## config.mk

```make
export PLATFORM = asap7
export DESIGN_NAME = mcoi_link_reset_sequencer
export DESIGN_NICKNAME = d
export VERILOG_FILES = /design/src/rtl/mcoi_link_reset_sequencer.sv
export SDC_FILE = /design/constraint.sdc
export NUM_CORES = 1
export LEC_CHECK = 0
export BUFFER_PORTS_ARGS = -buffer_cell BUFx4_ASAP7_75t_R
export CORE_MARGIN = 1.5
export CORE_UTILIZATION = 50
export CORNER = TC
export CTS_CLUSTER_DIAMETER = 10
export CTS_CLUSTER_SIZE = 28
export DETAILED_ROUTE_END_ITERATION = 8
export PLACE_DENSITY = 0.68
export RECOVER_POWER = 50
export SKIP_CTS_REPAIR_TIMING = 1
export SLEW_MARGIN = 20
export SYNTH_ARGS = -nofsm -noshare
export SYNTH_HDL_FRONTEND = slang
export SYNTH_SLANG_ARGS = --single-unit
```

## constraint.sdc

```tcl
# times in ps, capacitances in fF
create_clock -name clk_ik -period 540 [get_ports clk_ik]
set_input_delay 54 -clock clk_ik [delete_from_list [all_inputs] [get_ports clk_ik]]
set_output_delay 54 -clock clk_ik [all_outputs]
set_load 5 [all_outputs]
```

## src/rtl/mcoi_link_reset_sequencer.sv

```systemverilog
`default_nettype none
// ============================================================================
// Module   : mcoi_link_reset_sequencer
// Purpose  : Link bring-up and reset sequencer for the MCOI XU5 GBT path.
//            Waits for a stable external PLL with no optical LOS, then walks
//            the GBT PLL, TX and RX through staged reset pulses. Each stage
//            waits for its ready flag with a timeout and automatic retry.
//            In READY the link is supervised, and it falls back to the
//            lowest stage that has been lost.
// Ports    : clk_ik             100 MHz free-running clock
//            rst_ir             synchronous active-high reset
//            los_i              optical loss of signal (async)
//            ext_pll_ready_i    external PLL ready (async)
//            gbt_pll_locked_i   GBT 40 MHz PLL locked (async)
//            gbt_tx_ready_i     GBT TX ready (async)
//            gbt_rx_ready_i     GBT RX ready (async)
//            gbt_pll_reset_o    GBT PLL reset, active-high, registered
//            gbt_tx_reset_o     GBT TX reset, active-high, registered
//            gbt_rx_reset_o     GBT RX reset, active-high, registered
//            link_ready_o       high only in READY
//            state_o            current state encoding
//            retry_cnt_o        saturating count of stage timeouts
// Revision : 1.0 - initial release
// ============================================================================
module mcoi_link_reset_sequencer #(
    parameter int g_STABLE_CYCLES = 1000,
    parameter int g_RST_PULSE     = 16,
    parameter int g_TIMEOUT       = 1000000,
    parameter int g_TIMER_W       = 24
) (
    input  logic       clk_ik,
    input  logic       rst_ir,
    input  logic       los_i,
    input  logic       ext_pll_ready_i,
    input  logic       gbt_pll_locked_i,
    input  logic       gbt_tx_ready_i,
    input  logic       gbt_rx_ready_i,
    output logic       gbt_pll_reset_o,
    output logic       gbt_tx_reset_o,
    output logic       gbt_rx_reset_o,
    output logic       link_ready_o,
    output logic [2:0] state_o,
    output logic [7:0] retry_cnt_o
);

    localparam logic [2:0] c_ST_WAIT_EXT = 3'd0;
    localparam logic [2:0] c_ST_PLL_RST  = 3'd1;
    localparam logic [2:0] c_ST_PLL_WAIT = 3'd2;
    localparam logic [2:0] c_ST_TX_RST   = 3'd3;
    localparam logic [2:0] c_ST_TX_WAIT  = 3'd4;
    localparam logic [2:0] c_ST_RX_RST   = 3'd5;
    localparam logic [2:0] c_ST_RX_WAIT  = 3'd6;
    localparam logic [2:0] c_ST_READY    = 3'd7;

    localparam logic [g_TIMER_W-1:0] c_STABLE_LAST  = g_TIMER_W'(g_STABLE_CYCLES - 1);
    localparam logic [g_TIMER_W-1:0] c_PULSE_LAST   = g_TIMER_W'(g_RST_PULSE - 1);
    localparam logic [g_TIMER_W-1:0] c_TIMEOUT_LAST = g_TIMER_W'(g_TIMEOUT - 1);
    localparam logic [g_TIMER_W-1:0] c_TIMER_MAX    = {g_TIMER_W{1'b1}};

    // Synchronizer bit order: {los, ext_pll_ready, gbt_pll_locked, gbt_tx_ready, gbt_rx_ready}.
    // LOS resets to 1 so the link is treated as lost until proven otherwise.
    localparam logic [4:0] c_SYNC_RST = 5'b10000;

    logic [4:0]           r_sync_meta;
    logic [4:0]           r_sync;
    logic [2:0]           r_state;
    logic [g_TIMER_W-1:0] r_timer;
    logic [7:0]           r_retry_cnt;
    logic                 r_pll_reset;
    logic                 r_tx_reset;
    logic                 r_rx_reset;
    logic                 r_link_ready;

    logic [4:0] w_async;
    logic       w_los_s;
    logic       w_ext_pll_ready_s;
    logic       w_gbt_pll_locked_s;
    logic       w_gbt_tx_ready_s;
    logic       w_gbt_rx_ready_s;
    logic       w_ext_ok;
    logic [2:0] w_next_state;
    logic       w_retry;
    logic       w_timer_clr;

    assign w_async = {los_i, ext_pll_ready_i, gbt_pll_locked_i, gbt_tx_ready_i, gbt_rx_ready_i};

    assign w_los_s            = r_sync[4];
    assign w_ext_pll_ready_s  = r_sync[3];
    assign w_gbt_pll_locked_s = r_sync[2];
    assign w_gbt_tx_ready_s   = r_sync[1];
    assign w_gbt_rx_ready_s   = r_sync[0];

    assign w_ext_ok = w_ext_pll_ready_s & ~w_los_s;

    // Next-state decision. A ready flag in a WAIT state beats a coincident
    // timeout, so the simultaneous case advances without counting a retry.
    always_comb begin
        w_next_state = r_state;
        w_retry      = 1'b0;
        case (r_state)
            c_ST_WAIT_EXT: begin
                if (w_ext_ok && (r_timer == c_STABLE_LAST)) w_next_state = c_ST_PLL_RST;
            end
            c_ST_PLL_RST: begin
                if (r_timer == c_PULSE_LAST) w_next_state = c_ST_PLL_WAIT;
            end
            c_ST_PLL_WAIT: begin
                if (w_gbt_pll_locked_s) begin
                    w_next_state = c_ST_TX_RST;
                end else if (r_timer == c_TIMEOUT_LAST) begin
                    w_next_state = c_ST_PLL_RST;
                    w_retry      = 1'b1;
                end
            end
            c_ST_TX_RST: begin
                if (r_timer == c_PULSE_LAST) w_next_state = c_ST_TX_WAIT;
            end
            c_ST_TX_WAIT: begin
                if (w_gbt_tx_ready_s) begin
                    w_next_state = c_ST_RX_RST;
                end else if (r_timer == c_TIMEOUT_LAST) begin
                    w_next_state = c_ST_TX_RST;
                    w_retry      = 1'b1;
                end
            end
            c_ST_RX_RST: begin
                if (r_timer == c_PULSE_LAST) w_next_state = c_ST_RX_WAIT;
            end
            c_ST_RX_WAIT: begin
                if (w_gbt_rx_ready_s) begin
                    w_next_state = c_ST_READY;
                end else if (r_timer == c_TIMEOUT_LAST) begin
                    w_next_state = c_ST_RX_RST;
                    w_retry      = 1'b1;
                end
            end
            c_ST_READY: begin
                if (!w_ext_ok)                w_next_state = c_ST_WAIT_EXT;
                else if (!w_gbt_pll_locked_s) w_next_state = c_ST_PLL_RST;
                else if (!w_gbt_tx_ready_s)   w_next_state = c_ST_TX_RST;
                else if (!w_gbt_rx_ready_s)   w_next_state = c_ST_RX_RST;
            end
            default: begin
                w_next_state = c_ST_WAIT_EXT;
            end
        endcase

        // Losing the external reference trumps every other decision.
        if ((r_state != c_ST_WAIT_EXT) && !w_ext_ok) begin
            w_next_state = c_ST_WAIT_EXT;
            w_retry      = 1'b0;
        end
    end

    // In WAIT_EXT the timer measures an uninterrupted good window, so any
    // bad cycle restarts it.
    assign w_timer_clr = (w_next_state != r_state) ||
                         ((r_state == c_ST_WAIT_EXT) && !w_ext_ok);

    always_ff @(posedge clk_ik) begin
        if (rst_ir) begin
            r_sync_meta  <= c_SYNC_RST;
            r_sync       <= c_SYNC_RST;
            r_state      <= c_ST_WAIT_EXT;
            r_timer      <= '0;
            r_retry_cnt  <= 8'd0;
            r_pll_reset  <= 1'b1;
            r_tx_reset   <= 1'b1;
            r_rx_reset   <= 1'b1;
            r_link_ready <= 1'b0;
        end else begin
            r_sync_meta <= w_async;
            r_sync      <= r_sync_meta;
            r_state     <= w_next_state;

            if (w_timer_clr) begin
                r_timer <= '0;
            end else if (r_timer != c_TIMER_MAX) begin
                r_timer <= r_timer + 1'b1;
            end

            if (w_retry && (r_retry_cnt != 8'hFF)) begin
                r_retry_cnt <= r_retry_cnt + 8'd1;
            end

            // Outputs decode the next state so they switch with state_o.
            r_pll_reset  <= (w_next_state == c_ST_WAIT_EXT) || (w_next_state == c_ST_PLL_RST);
            r_tx_reset   <= (w_next_state <= c_ST_TX_RST);
            r_rx_reset   <= (w_next_state <= c_ST_RX_RST);
            r_link_ready <= (w_next_state == c_ST_READY);
        end
    end

    assign gbt_pll_reset_o = r_pll_reset;
    assign gbt_tx_reset_o  = r_tx_reset;
    assign gbt_rx_reset_o  = r_rx_reset;
    assign link_ready_o    = r_link_ready;
    assign state_o         = r_state;
    assign retry_cnt_o     = r_retry_cnt;

endmodule
`default_nettype wire

```

==> summary.txt, run 1 <==
Status
  • Outcome: finished, final reports clean

Worst setup path
  • CP max-delay cell: DFFHQNx1
  • Crit-path cells: OR4x1 -> OR4x1 -> OR5x1 -> AOI211x1 -> AO221x1 -> AND4x2 -> AND3x4
  • R2R depth: 7
  • CP peak stage delay: between 70 and 80 ps
  • WP data arrival: 507 ps
  • Crit-path max FO: 24
  • CP Class: reg -> reg
  • Setup crit end kind: flop
  • Startpoint types: flop
  • Most used cell along the critical path: OR4x1
  • Critical path required time: 589 ps

Detailed routing
  • DR WL M4: approximately 47 um
  • First drt pass iteration count: 3
  • Via Count: 2,450
  • WL/cell: 1.60 um
  • Iteration-0 DRC Markers: 51
  • Final WL: 584 um
  • Wire length on M3: between 200 and 300 um
  • Wl on M2: 247 um
  • DR vias/cell: 6.73
  • Final ANT Viol Nets: 0
  • Top sig layer: M5
  • DRC: 0

Logic synthesis
  • Asr flop ratio synth: 0
  • Sequential area share after synthesis: 0.386
  • Synth warn: 1
  • Netlist cell types: 31
  • Register bit count reported by yosys: 49
  • Top-area cell type share of the netlist area: 0.386
  • Synthesized area per cell: 0.131 um^2
  • Synthesized Nets: around 290
  • Synth area leaders: DFFHQNx1 39%, AND2x2 5.2%, NAND2x1 4.7%
  • Ys flop type: DFFHQNx1
  • Cell taking the most area after synthesis: DFFHQNx1
  • Synthesized area: 37.0 um^2
  • Mapped Cells: 282

Cells and area
  • Reg area: approximately 14 um^2
  • Final instance area: 41.3 um^2
  • Area Overhead vs Synth: 11.7%
  • Fillers: between 300 and 400
  • Multi-input gate area: 20.4 um^2
  • Fraction of layout cells with a size suffix above 1: 0.321
  • Layout Nets: 308
  • Fin util: 0.575
  • Non-Filler Instances: 364
  • Diode count: 0

CTS
  • Clock sinks: 49
  • CTS tree: done
  • TritonCTS Buffers: 5
  • Worst-Skew Late Latency: between 60 and 70 ps
  • H-tree Lvls: 2
  • Root Buffer: BUFx2
  • Clock buffer depth: 2
  • Clk slew on worst S/H paths: 53 ps

GRT
  • First-pass GRT wire length: between 900 and 1000 um
  • Vias in the first global route: approximately 2,300
  • Total track usage: 0.0539
  • Largest net degree at the start of global routing: 25
  • Total congestion overflow: 0

Floorplanning
  • Chip height: 11.6 um
  • IO Count: 22
  • DIE AREA: around 130 um^2
  • Initial Utilization: 0.515
  • Core Area: 71.9 um^2
  • Site Rows: 31
  • DIE WIDTH: 11.6 um

Timing
  • RSZ-0062 raised after global routing: no
  • Final setup TNS: 0 ps
  • Final hold vios: 0
  • Post-route clock period utilization: 0.848
  • Achievable Freq: 2180 MHz
  • Clock skew: 7.76 ps
  • Hold WS: ~9.0 ps
  • Worst-Margin Slew: roughly 110 ps
  • Slew Limit Fails: 0
  • Final setup violation count: 0
  • Worst Setup Slack, final: 82.1 ps
  • Rel. slew slack: 0.647
  • Tmin final: 458 ps

Placement
  • Post-placement cell area: 40.2 um^2
  • Inst Count DP: 356
  • PortBufs: 21
  • Hpwl dp: 436 um
  • Pre-CTS setup slack: 92.4 ps
  • GPL Wtd Cong: 0.574

Worst hold path
  • Hold Path Class: in -> reg
  • Hold Crit Depth: 2

Power and ir drop
  • Pwr Total: ~0.17 mW
  • Power Density: 4030 nW/um^2
  • Static Leak: 40.3 nW
  • Max IR drop VDD: between 1 and 1.5 mV

Run
  • Max-Cap Viols: 0
-- worst paths after layout --
| kind | slack, ps | end | startpoint |
|---|---|---|---|
| hold reg to reg | 39 | r_sync[4]$_SDFF_PP1_ | r_sync_meta[4]$_SDFF_PP1_ |
| setup reg to reg | 82 | r_timer[20]$_SDFFE_PP0P_ | r_timer[0]$_SDFFE_PP0P_ |
| setup / recovery | 82 | r_timer[20]$_SDFFE_PP0P_ | r_timer[0]$_SDFFE_PP0P_ |
| hold / removal | 9 | r_sync_meta[1]$_SDFF_PP0_ | gbt_tx_ready_i |
-- cell type report --
type                       count  area share
tap                           62      0.0438
multi-input combinational    190       0.495
clock buffer                   5     0.00882
clock inverter                 3      0.0184
sequential                    49       0.346
timing repair buffer          22      0.0533
inverter                      33      0.0349
-- Yosys cell counts (5+ instances only) --
| library cell | number |
|---|---|
| AND3x1 | 13 |
| OA211x2 | 8 |
| INVx1 | 33 |
| OR3x1 | 17 |
| NOR2x1 | 16 |
| OR5x1 | 7 |
| XNOR2x2 | 7 |
| BUFx2 | 8 |
| NAND2x1 | 20 |
| AO21x1 | 5 |
| OR2x2 | 11 |
| AND4x1 | 5 |
| AND3x4 | 5 |
| OA21x2 | 7 |
| OR4x1 | 16 |
| DFFHQNx1 | 49 |
| AND2x2 | 22 |
| OAI21x1 | 9 |
-- state kept, by name, summed over array words and instances, names as in the netlist, 3 cells and up --
name         count
r_sync_meta      5
state_o          3
r_timer         24
retry_cnt_o      8
r_sync           5
-- kinds of logic (layout without fill, tap and decap cells) --
group | count (synthesis) | after routing | synth area share
simple gates | 141 | 141 | 0.376
flops | 49 | 49 | 0.386
buf+inv | 43 | 63 | 0.0611
compound gates | 39 | 39 | 0.133
xor+xnor | 10 | 10 | 0.0434
-- worst max-delay path: cells and delay by family (launching register included) --
kind	cells	cell delay [ps]
and+or+nand+nor	5	285
DFF	1	80
AOI/OAI and AO/OA	2	72
-- cells in the final DEF (no fill, tap or decap), types with 6 or more instances in the layout --
cell type  Yosys  layout
DFFHQNx1      49      49
INVx1         33      33
AND2x2        22      22
NAND2x1       20      20
BUFx4          0      20
OR3x1         17      17
NOR2x1        16      16
OR4x1         16      16
AND3x1        13      13
OR2x2         11      11
OAI21x1        9       9
OA211x2        8       8
OR5x1          7       7
OA21x2         7       7
XNOR2x2        7       7
BUFx2          8       6
-- power by group --
group          internal [mW]  switching (mW)
Clock                 0.0140          0.0409
Combinational        0.00202         0.00187
Sequential             0.107        0.000709
Total                  0.123          0.0435
-- metal layers --
layer,up-vias,GRT usage
M1,1012,-
M2,1308,0.126
M3,111,0.104
M4,19,0.0185
M5,0,0.0149
M6,0,0
M7,-,0
Power figures use the tool's default switching activity.
==> inputs of run 2 (changes only) <==
Settings changed: ABC_AREA set to 1, PLACE_DENSITY 0.68 to 0.67.
Clock period 540 ps to 440 ps, I/O delays scaled along.
==> run 2 against run 1 <==
Against the previous run: sequential power grew 22%; final cell count rose by 33%; critical path type unchanged; critical endpoint is now r_timer[0]$_SDFFE_PP0P_; clock-buffer cell count rose by 1; sequential share of layout area down 8.9 points; core utilization decreased by 2.3 points; wire length up 33%; maximum frequency up 16%; critical path depth grew 5; global-route usage grew 0.27 points.
==> summary.txt, run 2 <==
Timing
  • RSZ-0062 raised after global routing: no
  • Tmin final: 395 ps (-62.6 ps)
  • Final setup violation count: 0 (unchanged)
  • Achievable Freq: 2530 MHz (+16%)
  • Final setup TNS: 0 ps (unchanged)
  • Clock skew: 7.08 ps (-0.680 ps)
  • Worst-Margin Slew: 118 ps (+4.90 ps)
  • Post-route clock period utilization: 0.899 (+0.0505)
  • Rel. slew slack: 0.632 (-0.0153)
  • Final hold vios: 0 (unchanged)
  • Slew Limit Fails: 0 (unchanged)

Logic synthesis
  • Synthesized area per cell: 0.134 um^2 (+2.0%)
  • Synthesized area: 51.4 um^2 (+39%)
  • Asr flop ratio synth: 0 (unchanged)
  • Top-count cell post-synth: NOR2x1
  • Sequential area share after synthesis: 0.278 (-0.108)
  • Mapped Cells: 384 (+36%)
  • Register bit count reported by yosys: 49 (unchanged)
  • Synthesized Nets: 391 (+35%)
  • Synth area leaders: DFFHQNx1 28%, NOR3x2 11%, NOR2x1 10%
  • Ys flop type: DFFHQNx1
  • Cell taking the most area after synthesis: DFFHQNx1
  • Top-area cell type share of the netlist area: 0.278 (-0.108)
  • Netlist cell types: 32 (+3.2%)
  • Synth warn: 1 (unchanged)
  • Leading cell types by count after synthesis: 61 x NOR2x1, 49 x DFFHQNx1, 44 x INVx1, 41 x NAND2x1, 24 x AND2x2

Worst setup path
  • Critical path required time: 484 ps (-105 ps)
  • Most used cell along the critical path: NOR2x1
  • WP data arrival: 439 ps (-68 ps)
  • CP Class: reg -> reg
  • Delay-heaviest family, CP: simple AND/OR/NAND/NOR gates
  • Worst r2r src: r_timer[14]$_SDFFE_PP0P_
  • Crit. Startpoint: r_timer[14]$_SDFFE_PP0P_
  • Startpoint types: flop
  • CP peak stage delay: 90 ps (+10 ps)
  • Critical path depth in cells: 12 (+5)
  • R2R depth: 12 (+5)
  • Crit-path cells: INVx1 -> NAND2x1 -> NOR2x1 -> NAND2x1 -> NOR3x1 -> NOR2x1 -> AOI21x1 -> NOR2x1 -> AOI21x1 -> XOR2x2 -> BUFx24 -> NOR3x1
  • Setup crit end kind: flop
  • Crit-path max FO: 16 (-33%)
  • CP max-delay cell: DFFHQNx1
  • Worst Path Buf+Inv: 2 (+2)

Power and ir drop
  • Max IR drop VDD: 1.75 mV (+30%)
  • Pwr Total: 0.221 mW (+33%)
  • Power Density: 3970 nW/um^2 (-1.6%)
  • Static Leak: 51.9 nW (+29%)

Detailed routing
  • Top sig layer: M5
  • Final WL: 775 um (+33%)
  • DR vias/cell: 5.99 (-11%)
  • Via Count: 2,906 (+19%)
  • Wire length on M3: 379 um (+39%)
  • DRC: 0 (unchanged)
  • Wl on M2: 346 um (+40%)
  • First drt pass iteration count: 2 (-1)
  • Iteration-0 DRC Markers: 75 (+47%)
  • DR WL M4: 32 um (-32%)
  • Final ANT Viol Nets: 0 (unchanged)
  • WL/cell: 1.60 um (-0.40%)

Floorplanning
  • Site Rows: 37 (+19%)
  • DIE AREA: 173 um^2 (+28%)
  • Core Area: 101 um^2 (+40%)
  • Initial Utilization: 0.509 (-0.00538)
  • Chip height: 13.1 um (+13%)
  • IO Count: 22 (unchanged)
  • DIE WIDTH: 13.1 um (+13%)

Cells and area
  • Fraction of layout cells with a size suffix above 1: 0.324 (+0.00241)
  • Largest register FFs: 24 (unchanged)
  • Commonest non-fill, non-tap cell in the layout: NOR2x1
  • Layout Nets: 417 (+35%)
  • Diode count: 0 (unchanged)
  • Top reg by flops: r_timer
  • Most frequent cells in the layout: 63 x NOR2x1, 49 x DFFHQNx1, 44 x INVx1, 41 x NAND2x1, 24 x AND2x2
  • Area Overhead vs Synth: 8.37%

CTS
  • Clk slew on worst S/H paths: 47 ps (-6 ps)
  • Clock buffer depth: 2 (unchanged)
  • Worst-Skew Late Latency: 60 ps (about the same)
  • TritonCTS Buffers: 5 (unchanged)
  • Root Buffer: BUFx2
  • Clock sinks: 49 (unchanged)
  • CTS tree: done
  • H-tree Lvls: 2 (unchanged)

GRT
  • Vias in the first global route: 2,783 (+23%)
  • Total track usage: 0.0566 (+0.00270)
  • Largest net degree at the start of global routing: 25 (unchanged)
  • First-pass GRT wire length: 1300 um (+33%)
  • Total congestion overflow: 0 (unchanged)

Status
  • Outcome: finished, final reports clean

Worst hold path
  • Hold wc startpoint: los_i
  • Hold Path Class: in -> reg
  • Hold Crit Depth: 2 (unchanged)

Placement
  • GPL Wtd Cong: 0.531 (-7.4%)
  • Hpwl dp: 612 um (+40%)
  • PortBufs: 21 (unchanged)

Run
  • Max-Cap Viols: 0 (unchanged)
[run 2: changes by cell type after synthesis, sizes merged, moves of 14 or more]
cell,change
AOI21,+19
INV,+14
NAND2,+26
NOR2,+53
NOR3,+26
OR4,-16
[run 2: kinds of logic (layout without fill, tap and decap cells)]
logic type,after synthesis,in the layout,synth area share
and+or+nand+nor,210,210,0.481
buffers and inverters,61,88,0.0843
DFF,49,49,0.278
AOI/OAI and AO/OA,44,44,0.0939
xor gates and xnor gates,20,20,0.0624
[run 2: layout make-up]
| class | count | area [um^2] |
|---|---|---|
| timing repair buffer | 33 | 3.47 |
| clock buffer | 6 | 0.802 |
| sequential | 49 | 14.3 |
| inverter | 47 | 2.14 |
| multi-input combinational | 274 | 32.6 |
| fill | 542 | 45.2 |
| clock inverter | 2 | 0.175 |
| tap | 74 | 2.16 |
[run 2: final timing paths]
check	endpoint	slack, ps
max reg2reg	r_timer[0]$_SDFFE_PP0P_	45
min reg2reg	r_sync[4]$_SDFF_PP1_	44
max	r_timer[0]$_SDFFE_PP0P_	45
min	r_sync_meta[4]$_SDFF_PP1_	7
[run 2: report_power, final]
| group | leakage [nW] | switching (mW) | internal, mW |
|---|---|---|---|
| sequential | 10.8 | 0.000946 | 0.131 |
| clock | 1.26 | 0.0460 | 0.0366 |
| combinational | 39.9 | 0.00292 | 0.00302 |
| total | 51.9 | 0.0498 | 0.171 |
[run 2: through the flow]
step / utilization / hold slack, ps / instance area [um^2] / setup slack [ps] / std cells
after floorplan: - / 43.5 / 51.4 / 95.1 / 384
after global placement: 0.541 / 45.8 / 54.6 / 62.8 / 473
after detailed placement: 0.541 / 46.1 / 54.6 / 60.2 / 473
after CTS: 0.551 / 0.147 / 55.6 / 50.4 / 481
after global routing: 0.552 / 0.762 / 55.7 / 25.9 / 485
final: 0.552 / 6.99 / 55.7 / 44.7 / 485
[run 2: metal layers]
| layer | track usage | vias to the layer above |
|---|---|---|
| M7 | 0 | - |
| M6 | 0 | 0 |
| M5 | 0.0141 | 0 |
| M4 | 0.0144 | 22 |
| M3 | 0.112 | 72 |
| M2 | 0.134 | 1569 |
| M1 | - | 1243 |
